[config.mk]
export PLATFORM = ihp-sg13g2
export DESIGN_NAME = pulse_freq_meter
export DESIGN_NICKNAME = d
export VERILOG_FILES = /design/src/rtl/pulse_freq_meter.sv
export SDC_FILE = /design/constraint.sdc
export NUM_CORES = 1
export LEC_CHECK = 0
export BUFFER_PORTS_ARGS = -buffer_cell sg13g2_buf_2
export CAP_MARGIN = 25
export CORE_AREA = 18 18 208 211
export CTS_BUF_LIST = sg13g2_buf_16
export CTS_CLUSTER_SIZE = 7
export DETAILED_ROUTE_END_ITERATION = 8
export DIE_AREA = 0 0 226 229
export HOLD_SLACK_MARGIN = 0.1
export PLACE_DENSITY = 0.71
export SLEW_MARGIN = 15
export SYNTH_ARGS = -nofsm -noshare
export SYNTH_HDL_FRONTEND = slang
export SYNTH_SLANG_ARGS = --single-unit
[constraint.sdc]
create_clock -name sysclk -period 3.1 [get_ports sysclk]
set_input_delay 0.155 -clock sysclk [delete_from_list [all_inputs] [get_ports sysclk]]
set_output_delay 0.155 -clock sysclk [all_outputs]
set_load 0.05 [all_outputs]
[src/rtl/pulse_freq_meter.sv]
// rtl/pulse_freq_meter.sv - averaged period / high-time meter for an async pulse train
module pulse_freq_meter #(
    parameter int CNT_W   = 24,
    parameter int TIMEOUT = 10_000_000,
    parameter int AVG_LOG = 2
) (
    input  logic             sysclk,
    input  logic             reset,
    input  logic             pulse_in,
    output logic [CNT_W-1:0] period,
    output logic [CNT_W-1:0] high_time,
    output logic             meas_valid,
    output logic             signal_lost
);

    localparam int ACC_W = CNT_W + AVG_LOG;
    localparam int SMP_W = AVG_LOG + 1;
    localparam logic [CNT_W-1:0] TO_LAST  = CNT_W'(TIMEOUT - 1);
    localparam logic [SMP_W-1:0] SMP_LAST = SMP_W'((1 << AVG_LOG) - 1);

    typedef enum logic {
        IDLE    = 1'b0,
        MEASURE = 1'b1
    } state_t;

    state_t           state_q, state_d;
    logic             s1_q, s1_d;
    logic             s2_q, s2_d;
    logic             s3_q, s3_d;
    logic [CNT_W-1:0] per_cnt_q, per_cnt_d;
    logic [CNT_W-1:0] hi_cnt_q, hi_cnt_d;
    logic [ACC_W-1:0] p_acc_q, p_acc_d;
    logic [ACC_W-1:0] h_acc_q, h_acc_d;
    logic [SMP_W-1:0] smp_cnt_q, smp_cnt_d;
    logic [CNT_W-1:0] period_q, period_d;
    logic [CNT_W-1:0] high_time_q, high_time_d;
    logic             meas_valid_q, meas_valid_d;
    logic             signal_lost_q, signal_lost_d;

    logic             rise;
    logic [CNT_W-1:0] p_sample;
    logic [ACC_W-1:0] p_sum;
    logic [ACC_W-1:0] h_sum;

    always_comb begin
        state_d       = state_q;
        s1_d          = pulse_in;
        s2_d          = s1_q;
        s3_d          = s2_q;
        per_cnt_d     = per_cnt_q;
        hi_cnt_d      = hi_cnt_q;
        p_acc_d       = p_acc_q;
        h_acc_d       = h_acc_q;
        smp_cnt_d     = smp_cnt_q;
        period_d      = period_q;
        high_time_d   = high_time_q;
        meas_valid_d  = 1'b0;
        signal_lost_d = signal_lost_q;

        rise     = s2_q & ~s3_q;
        // per_cnt never exceeds TIMEOUT-1, so the +1 sample always fits CNT_W
        p_sample = per_cnt_q + CNT_W'(1);
        p_sum    = p_acc_q + ACC_W'(p_sample);
        h_sum    = h_acc_q + ACC_W'(hi_cnt_q);

        case (state_q)
            IDLE: begin
                per_cnt_d = '0;
                hi_cnt_d  = '0;
                p_acc_d   = '0;
                h_acc_d   = '0;
                smp_cnt_d = '0;
                if (rise) begin
                    hi_cnt_d      = CNT_W'(1);
                    signal_lost_d = 1'b0;
                    state_d       = MEASURE;
                end
            end
            MEASURE: begin
                if (rise) begin
                    per_cnt_d = '0;
                    hi_cnt_d  = CNT_W'(1);
                    if (smp_cnt_q == SMP_LAST) begin
                        period_d     = CNT_W'(p_sum >> AVG_LOG);
                        high_time_d  = CNT_W'(h_sum >> AVG_LOG);
                        meas_valid_d = 1'b1;
                        p_acc_d      = '0;
                        h_acc_d      = '0;
                        smp_cnt_d    = '0;
                    end else begin
                        p_acc_d   = p_sum;
                        h_acc_d   = h_sum;
                        smp_cnt_d = smp_cnt_q + SMP_W'(1);
                    end
                end else if (per_cnt_q == TO_LAST) begin
                    state_d       = IDLE;
                    signal_lost_d = 1'b1;
                    per_cnt_d     = '0;
                    hi_cnt_d      = '0;
                    p_acc_d       = '0;
                    h_acc_d       = '0;
                    smp_cnt_d     = '0;
                end else begin
                    per_cnt_d = per_cnt_q + CNT_W'(1);
                    if (s2_q) begin
                        hi_cnt_d = hi_cnt_q + CNT_W'(1);
                    end
                end
            end
            default: begin
                state_d = IDLE;
            end
        endcase
    end

    always_ff @(posedge sysclk or posedge reset) begin
        if (reset) begin
            state_q       <= IDLE;
            s1_q          <= 1'b0;
            s2_q          <= 1'b0;
            s3_q          <= 1'b0;
            per_cnt_q     <= '0;
            hi_cnt_q      <= '0;
            p_acc_q       <= '0;
            h_acc_q       <= '0;
            smp_cnt_q     <= '0;
            period_q      <= '0;
            high_time_q   <= '0;
            meas_valid_q  <= 1'b0;
            signal_lost_q <= 1'b0;
        end else begin
            state_q       <= state_d;
            s1_q          <= s1_d;
            s2_q          <= s2_d;
            s3_q          <= s3_d;
            per_cnt_q     <= per_cnt_d;
            hi_cnt_q      <= hi_cnt_d;
            p_acc_q       <= p_acc_d;
            h_acc_q       <= h_acc_d;
            smp_cnt_q     <= smp_cnt_d;
            period_q      <= period_d;
            high_time_q   <= high_time_d;
            meas_valid_q  <= meas_valid_d;
            signal_lost_q <= signal_lost_d;
        end
    end

    assign period      = period_q;
    assign high_time   = high_time_q;
    assign meas_valid  = meas_valid_q;
    assign signal_lost = signal_lost_q;

endmodule

==> impl_metrics.toml, run 1 <==
[outcome]
status = "finished, violations left"
violations = "fanout limit"

[logic_synthesis]
syn_avg_cell_area_sq_um = 14.5
yosysTopAreaCellShare_pct = 43.3
ys_ff_latch = 157
yosys.area.top_type = "dfrbpq_1"
syn_nets = 1231
syn-cell-area_sq_um = 17800
synthTopCellsByArea = "dfrbpq_1 (43%), xnor2_1 (8.3%), o21ai_1 (7.9%), nor2_1 (6.1%), nand2_1 (5.0%)"
yosys_warnings = 1
yosysSeqAreaShare_pct = 43.3
synth_cells = 1228
synth_top_flop_cell = "dfrbpq_1"
ys_types = 34

[sta]
fmax_mhz = 325
final_hold_viol_count = 0
worst_pin_slew_ns = 0.445
fin_crit_ns = 3.07
setup_tns_ns = 0
slew_headroom_pct = 82.2
fin_crit_sh_pct = 99.2
setup_viol = 0
drv_fanout = 1
slew_viol_final = 0
rsz0062_at_grt = "true"
skew_ns = 0.0119

[die]
initial_core_util_pct = 49.6
core_sq_um = 35800
tap_cells = 0
die_y_um = 229
rows = 50
die-area_sq_um = 51800
pin_count = 53
die_width_um = 226

[clocking]
cts_sinks = 157
ctsHtreeMaxLevel = 5
cts_tree = "done"
clock_path_buffers = 3
clk_pin_slew_ns = 0.02
cts-root-buf = "buf_16"
clk_latency_ns = 0.30
cts_made_buffers = 49

[setup_path]
critPathTopFamily = "compound AO/OA/AOI/OAI gates"
timing.critical_path.buf_inv = 2
end_kind = "flop"
path_common_cell = "o21ai_1"
worst_path_largest_cell_delay_ns = 0.24
path_cells = "and3_2 > or4_1 > o21ai_1 > nand4_1 > a221oi_1 > a22oi_1 > nor4_2 > o21ai_1 > o21ai_1 > a21oi_1 > nor4_2 > a21o_1 > nand3_1 > a21o_1 > buf_2 > nor3_2 > buf_1 > o21ai_1 > a22oi_1"
worst-setup-path-type = "flop to flop"
worstPathArrival_ns = 3.24
slowest_stage = "a221oi_1"
crit_path_start_kind = "flop"
crit_fanout = 6
worstPathRequired_ns = 3.27

[global_route]
grt_pass1_vias = 8268
grt_pass1_wl_um = 50600
antenna_found_initial = 0
overflow = 0
grt_start_max_net_pins = 17
grt_use_total_pct = 7.99

[power]
power_mw = 6.61
leakage_nw = 1100
pwr_density_cell_nw_per_um2 = 324
peakVddDrop_mv = 3.30

[drt]
remaining_drc_errors = 0
wl_um = 30500
ant_nets = 0
routedWlPerCell_um = 22.9
wl_metal4_um = 970
vias = 8377
firstDrtPassIters = 4
metal2_length_um = 16500
viasPerCell = 6.28
dr_wl_metal3_um = 13000
drt_iter0_markers = 389

[finish]
diodes = 0
nets = 1335
areaGrowthSynthToFinish_pct = 15.0
drive_gt1_share_pct = 9.53
fin_area_sq_um = 20400

[job]
cap_violations = 0

[placement]
place_congestion = 0.459
placed_area_sq_um = 18000
io_buffers = 52
dp_hpwl_um = 22200

[hold_path]
hold_path_class = "flop to flop"
[worst register-to-register path: cells and delay by family (launching register included)]
kind	cells	stage delay (ns)
compound gates	10	1.36
simple gates	7	1.17
buf+inv	2	0.21
flops	1	0.20
[metal layers]
metal | vias to the layer above | share of wire [%] | global-route usage [%]
Metal1 | 4416 | - | -
Metal2 | 3784 | 54 | 20.7
Metal5 | - | 0.036 | 0
Metal3 | 173 | 43 | 12.2
Metal4 | 4 | 3.2 | 0.155
[where the power goes]
group | internal [mW] | switching, mW | total [mW]
logic | 0.184 | 0.335 | 0.518
registers | 2.91 | 0.0734 | 2.98
clock network | 2.29 | 0.823 | 3.11
[cells in the final DEF (no fill, tap or decap), types with 2 or more instances in the layout]
| master | instances |
|---|---|
| nor3_2 | 2 |
| a21o_1 | 26 |
| nand4_1 | 6 |
| nor4_2 | 3 |
| nand2_1 | 123 |
| nor4_1 | 11 |
| inv_1 | 65 |
| a221oi_1 | 16 |
| nor3_1 | 27 |
| nand3_1 | 17 |
| a21oi_1 | 63 |
| and3_2 | 6 |
| or4_1 | 2 |
| dfrbpq_1 | 151 |
| a21oi_2 | 3 |
| o21ai_1 | 155 |
| and2_1 | 31 |
| buf_2 | 56 |
| buf_1 | 119 |
| xor2_1 | 30 |
| nand3b_1 | 2 |
| or2_1 | 14 |
| or3_1 | 12 |
| mux2_1 | 2 |
| buf_16 | 49 |
| a22oi_1 | 43 |
| xnor2_1 | 102 |
| nand2b_1 | 21 |
| dfrbpq_2 | 6 |
| nor2_1 | 149 |
| nor2b_1 | 11 |
| and3_1 | 4 |
| and4_1 | 3 |
[synth_stat cells, types with 6 or more instances]
master	instances
a21o_1	26
a21oi_1	65
a221oi_1	16
a22oi_1	43
and2_1	31
buf_1	109
buf_2	6
dfrbpq_1	157
inv_1	62
nand2_1	123
nand2b_1	21
nand3_1	17
nand4_1	6
nor2_1	149
nor2b_1	11
nor3_1	28
nor4_1	11
o21ai_1	155
or2_1	14
or3_1	12
xnor2_1	102
xor2_1	30
[per-stage QoR]
step	hold slack, ns	instances	utilization [%]	setup WS (ns)
2_1_floorplan	0.184	1228	-	0.0642
3_3_place_gp	0.185	1265	50.3	0.0594
3_5_place_dp	0.184	1265	50.3	-0.0529
4_1_cts	0.190	1321	56.7	0.00200
5_1_grt	0.192	1333	57.0	-0.155
6_report	0.190	1333	57.0	0.0251
[state kept, by name, summed over array words and instances (netlist names)]
name,flops
h_acc_q,26
hi_cnt_q,24
high_time,24
meas_valid,1
p_acc_q,26
per_cnt_q,24
period,24
s1_q,1
s2_q,1
s3_q,1
signal_lost,1
smp_cnt_q,3
state_q,1
[area by class of cell]
class,count,area (sq um)
clock buffers,49,2220
fillers,1914,15400
clock inverters,3,16.3
inverters,62,337
repair buffers,176,1390
multi-input cells,886,8760
flip-flops and latches,157,7700
[final timing paths]
check                             start  slack [ns]  depth (start not counted)     endpoint
setup / recovery           per_cnt_q[2]        0.03                         19  p_acc_q[23]
max in group asynchronous         reset        2.03                          5   period[22]
hold / removal                     s1_q        0.19                          0         s2_q
min in group asynchronous         reset        0.28                          2    period[3]
setup reg to reg           per_cnt_q[2]        0.03                         19  p_acc_q[23]
hold reg to reg                    s1_q        0.19                          0         s2_q
[cell families (layout without fill, tap and decap cells)]
kind of cell              count (synthesis)  count (layout)  share of synthesized area, %
DFF                                     157             157                          43.3
buffers and inverters                   185             290                          7.47
xor gates and xnor gates                132             132                          10.8
AOI/OAI and AO/OA                       306             306                          17.1
and+or+nand+nor                         446             446                          21.1
muxes                                     2               2                         0.204
[timing repair]
item	CTS	global route
setup buffers	3	12
hold buffers	1	0
resized for setup	1	13
setup endpoints to repair	4	15
hold endpoints to repair	1	0
pin swaps	10	20
No activity file was read; power rests on OpenSTA's default activity.
==> inputs of run 2 (changes only) <==
Settings changed: CTS_BUF_LIST sg13g2_buf_16 to unset.
==> run 2 against run 1 <==
  * The run still ends with fanout limit unresolved
  * Combinational power fell by 2%
  * Worst setup slack got worse by 0.014 ns
  * Clock power fell by 28%
  * Wire length down 1.2%
  * Flip-flop and latch count did not move
==> impl_metrics.toml, run 2 (synthesis results as in run 1) <==
[drt]
vias = 8331
ant_nets = 0
wl_um = 30100
viasPerCell = 6.24
routedWlPerCell_um = 22.6
drt_iter0_markers = 389
remaining_drc_errors = 0
firstDrtPassIters = 5

[clocking]
cts_sinks = 157
cts-root-buf = "buf_8"
clk_pin_slew_ns = 0.02
clock_path_buffers = 3
ctsHtreeMaxLevel = 5
cts_made_buffers = 49
cts_tree = "done"
clk_latency_ns = 0.37

[outcome]
violations = "fanout limit"
status = "finished, violations left"

[finish]
areaGrowthSynthToFinish_pct = 11.1
layout_commonest_cell = "o21ai_1"
mostFrequentLayoutCells = "o21ai_1 (155), dfrbpq_1 (151), nor2_1 (149)"
fill_cells = 1976
final_cells = 1335
drive_gt1_share_pct = 9.51
seq_area_sq_um = 7700
nets = 1337
multi_input_area_sq_um = 8770
diodes = 0
top_regs = "h_acc_q x26, p_acc_q x26"

[hold_path]
hold_path_class = "input port to async pin"

[setup_path]
r2r_end = "p_acc_q[23]"
crit_fanout = 7
path_common_cell = "o21ai_1"
worst_path_largest_cell_delay_ns = 0.25
end_kind = "flop"
r2r_cells = 19
path_cells = "and3_2 > or4_1 > o21ai_1 > nand4_1 > a221oi_1 > a22oi_1 > nor4_2 > o21ai_1 > o21ai_1 > a21oi_1 > nor4_2 > a21o_1 > nand3_1 > a21o_1 > buf_2 > nor3_2 > buf_1 > o21ai_1 > a22oi_1"
crit_path_start_kind = "flop"
worstPathArrival_ns = 3.33
r2r_slack_ns = 0.01
worstPathRequired_ns = 3.35
slowest_stage = "a221oi_1"
worst-setup-path-type = "flop to flop"
worstReg2RegStart = "per_cnt_q[2]"
startpoint = "per_cnt_q[2]"

[sta]
skew_ns = 0.00919
fmax_mhz = 324
slew_headroom_pct = 81.4
setup_viol = 0
worst_pin_slew_ns = 0.466
drv_fanout = 1
final_hold_viol_count = 0
slew_viol_final = 0
fin_ws_ns = 0.0112
fin_crit_ns = 3.09
fin_crit_sh_pct = 99.6
rsz0062_at_grt = "true"

[global_route]
overflow = 0
grt_pass1_vias = 8240
grt_use_total_pct = 7.90
grt_start_max_net_pins = 17
grt_pass1_wl_um = 50000
antenna_found_initial = 0

[die]
rows = 50
die-area_sq_um = 51800
tap_cells = 0
initial_core_util_pct = 49.6
pin_count = 53
die_y_um = 229
die_width_um = 226
core_sq_um = 35800

[job]
cap_violations = 0

[power]
peakVddDrop_mv = 3.63
pwr_density_cell_nw_per_um2 = 290
leakage_nw = 1110

[placement]
post-place-ws_ns = -0.0529
dp.cells = 1265
place_congestion = 0.459
io_buffers = 52
dp_hpwl_um = 22200
## run 2: cell types whose count changed in the layout (fill, tap and decap cells not counted), sizes merged
cell  change
buf       +2
## run 2: through the flow
stage	setup TNS, ns	util, %	hold WS, ns	power [mW]	cell area, sq um
6_report	0	55.1	0.192	5.72	19700
5_1_grt	-1.04	55.1	0.194	5.90	19700
4_1_cts	0	54.7	0.192	5.72	19600
3_5_place_dp	-0.132	50.3	0.184	3.49	18000
3_3_place_gp	0	50.3	0.185	3.47	18000
2_1_floorplan	0	-	0.184	3.40	17800
## run 2: layout make-up
type,instances,share of cell area (%)
clock buffer,49,7.62
clock inverter,3,0.0828
inverter,62,1.71
multi-input combinational,886,44.4
sequential,157,39.0
timing repair buffer,178,7.11
## run 2: worst max-delay path by stage
stage | to | cells past startpoint
2_1_floorplan | h_acc_q[0] | 1
3_3_place_gp | p_acc_q[24] | 18
3_5_place_dp | p_acc_q[24] | 18
4_1_cts | p_acc_q[24] | 18
5_1_grt | p_acc_q[23] | 20
6_report | p_acc_q[23] | 19
## run 2: routing by layer
| layer | track usage (%) | vias up | routed length (um) | part of all wire (%) |
|---|---|---|---|---|
| Metal4 | 0.120 | 0 | 810 | 2.7 |
| Metal5 | 0 | - | 0 | 0 |
| Metal1 | - | 4418 | - | - |
| Metal2 | 20.4 | 3775 | 16500 | 55 |
| Metal3 | 12.0 | 138 | 12900 | 43 |
## run 2: power breakdown
| part | internal [mW] | total [mW] | switching (mW) |
|---|---|---|---|
| Clock | 1.53 | 2.23 | 0.698 |
| Combinational | 0.180 | 0.507 | 0.326 |
| Sequential | 2.91 | 2.98 | 0.0745 |
## run 2: timing repair
| action | in CTS | in global routing |
|---|---|---|
| resized for setup | 2 | 12 |
| hold endpoints to repair | 1 | 0 |
| setup endpoints to repair | 5 | 17 |
| setup buffers | 4 | 13 |
| pin swaps | 9 | 20 |
| hold buffers | 1 | 0 |
## run 2: critical path, delay by kind of cell (launching register included)
family	cells	cell delay, ns
AND/OR/NAND/NOR	7	1.20
buffers and inverters	2	0.20
flip-flops	1	0.20
AO/OA/AOI/OAI	10	1.36
==> inputs of run 3 (changes only) <==
Settings changed: GPL_TIMING_DRIVEN set to 0.
==> run 3 against run 2 <==
  * Register-to-register slack got worse by 0.21 ns
  * Largest cell class unchanged
  * Design area rose by 8.7%
  * Worst hold slack improved by 0.0010 ns
  * Global-route usage rose by 2.1 points
  * First-iteration DRC count rose by 57%
  * Clock skew fell by 0.0030 ns
  * Critical path depth rose by 3
  * The run ends with fanout limit, setup timing unresolved
  * Sequential power barely moved
  * Via count rose by 14%
  * Die area did not move
  * Flip-flop and latch count did not move
  * Combinational power rose by 31%
==> impl_metrics.toml, run 3 (synthesis results as in run 1) <==
[drt]
ant_nets = 0
firstDrtPassIters = 5
vias = 9489
routedWlPerCell_um = 25.4
remaining_drc_errors = 0
viasPerCell = 6.23
wl_um = 38700
drt_iter0_markers = 610

[power]
leakage_nw = 1030
peakVddDrop_mv = 6.60
pwr_density_cell_nw_per_um2 = 273
power_mw = 5.85

[setup_path]
worst-setup-path-type = "flop to flop"
startpoint = "per_cnt_q[0]"
crit_path_start_kind = "flop"
worst_path_largest_cell_delay_ns = 0.22
crit_fanout = 5
worstReg2RegStart = "per_cnt_q[0]"
r2r_slack_ns = -0.20
worstPathArrival_ns = 3.53
r2r_cells = 22
end_kind = "flop"
slowest_stage = "or4_1"
setup.worst_path.end = "period[22]"
worstPathRequired_ns = 3.33
r2r_end = "period[22]"
path_cells = "buf_8 > and3_2 > buf_8 > or4_1 > o21ai_1 > nand4_1 > a221oi_1 > buf_2 > a22oi_1 > nor4_2 > buf_2 > a21oi_2 > o21ai_1 > a21oi_1 > nor4_2 > a21o_1 > nand3_1 > a21o_2 > buf_1 > nor3_2 > nor3_1 > a221oi_1"

[hold_path]
hold_path_class = "flop to flop"
hold_path_depth = 0

[sta]
rsz0062_at_grt = "true"
slew_headroom_pct = 86.3
drv_fanout = 1
fin_ws_ns = -0.201
skew_ns = 0.00620
setup_tns_ns = -1.16
slew_viol_final = 0
setup_viol = 10
fin_crit_ns = 3.30
fmax_mhz = 303
worst_pin_slew_ns = 0.344
final_hold_viol_count = 0
fin_crit_sh_pct = 106

[die]
die_y_um = 229
initial_core_util_pct = 49.6
die-area_sq_um = 51800
pin_count = 53
rows = 50
die_width_um = 226
tap_cells = 0
core_sq_um = 35800

[clocking]
cts_tree = "done"
clk_latency_ns = 0.37
clk_pin_slew_ns = 0.03
ctsHtreeMaxLevel = 5
cts-root-buf = "buf_8"
cts_made_buffers = 49
clock_path_buffers = 3
cts_sinks = 157

[global_route]
antenna_found_initial = 0
overflow = 0
grt_use_total_pct = 10.0
grt_start_max_net_pins = 17
grt_pass1_wl_um = 61400
grt_pass1_vias = 9360

[finish]
drive_gt1_share_pct = 12.0
top_regs = "h_acc_q x26, p_acc_q x26"
seq_area_sq_um = 7700
areaGrowthSynthToFinish_pct = 20.7
diodes = 0
layout_commonest_cell = "buf_1"
nets = 1526
mostFrequentLayoutCells = "buf_1 (276), o21ai_1 (155), dfrbpq_1 (154)"
fill_cells = 1898
multi_input_area_sq_um = 8910

[outcome]
violations = "fanout limit, setup timing"
status = "finished, violations left"

[placement]
io_buffers = 52
post-place-ws_ns = -1.00
place_congestion = 0.458
dp_hpwl_um = 26700

[job]
cap_violations = 0
[run 3: cell types whose count changed in the layout (fill, tap and decap cells not counted), sizes merged]
cell	delta
buf	+189
[run 3: repair_timing]
action	4_1_cts	5_1_grt
setup buffers	133	27
resized for setup	34	33
setup endpoints to repair	49	55
hold endpoints to repair	1	0
pin swaps	25	37
hold buffers	1	0
[run 3: layout make-up]
class / instances / area share (%)
clock buffers: 49 / 7.01
repair buffers: 255 / 9.78
plain buffers: 112 / 4.10
inverters: 62 / 1.57
flip-flops and latches: 157 / 35.9
clock inverters: 3 / 0.0761
multi-input cells: 886 / 41.6
[run 3: how the worst min path moves through the flow]
stage / start / endpoint
after floorplan: s1_q / s2_q
after CTS: s1_q / s2_q
after detailed placement: s1_q / s2_q
final: s1_q / s2_q
after global routing: s1_q / s2_q
after global placement: s1_q / s2_q
[run 3: routing by layer]
metal,track usage [%],vias up,part of all wire (%),wire length [um]
Metal4,0.731,10,5.9,2280
Metal1,-,4793,-,-
Metal5,0,-,0.13,50
Metal3,15.2,369,43,16500
Metal2,25.5,4317,51,19800
[run 3: through the flow]
| step | util (%) | cells | area [sq um] | hold WS, ns |
|---|---|---|---|---|
| 4_1_cts | 59.7 | 1536 | 21400 | 0.194 |
| 5_1_grt | 59.8 | 1524 | 21400 | 0.197 |
| 2_1_floorplan | - | 1228 | 17800 | 0.184 |
| 6_report | 59.8 | 1524 | 21400 | 0.193 |
| 3_3_place_gp | 50.9 | 1280 | 18200 | 0.185 |
| 3_5_place_dp | 52.4 | 1357 | 18800 | 0.186 |
[run 3: power by group]
group	switching, mW	internal, mW	total, mW
clock	0.699	1.53	2.23
combinational	0.420	0.242	0.663
sequential	0.0543	2.90	2.96
total	1.17	4.68	5.85
[run 3: worst max-delay path, delay by kind of cell (launching register included)]
kind / cells / cell delay [ns]
buf+inv: 5 / 0.49
simple gates: 8 / 1.29
compound gates: 9 / 1.17
flops: 1 / 0.19
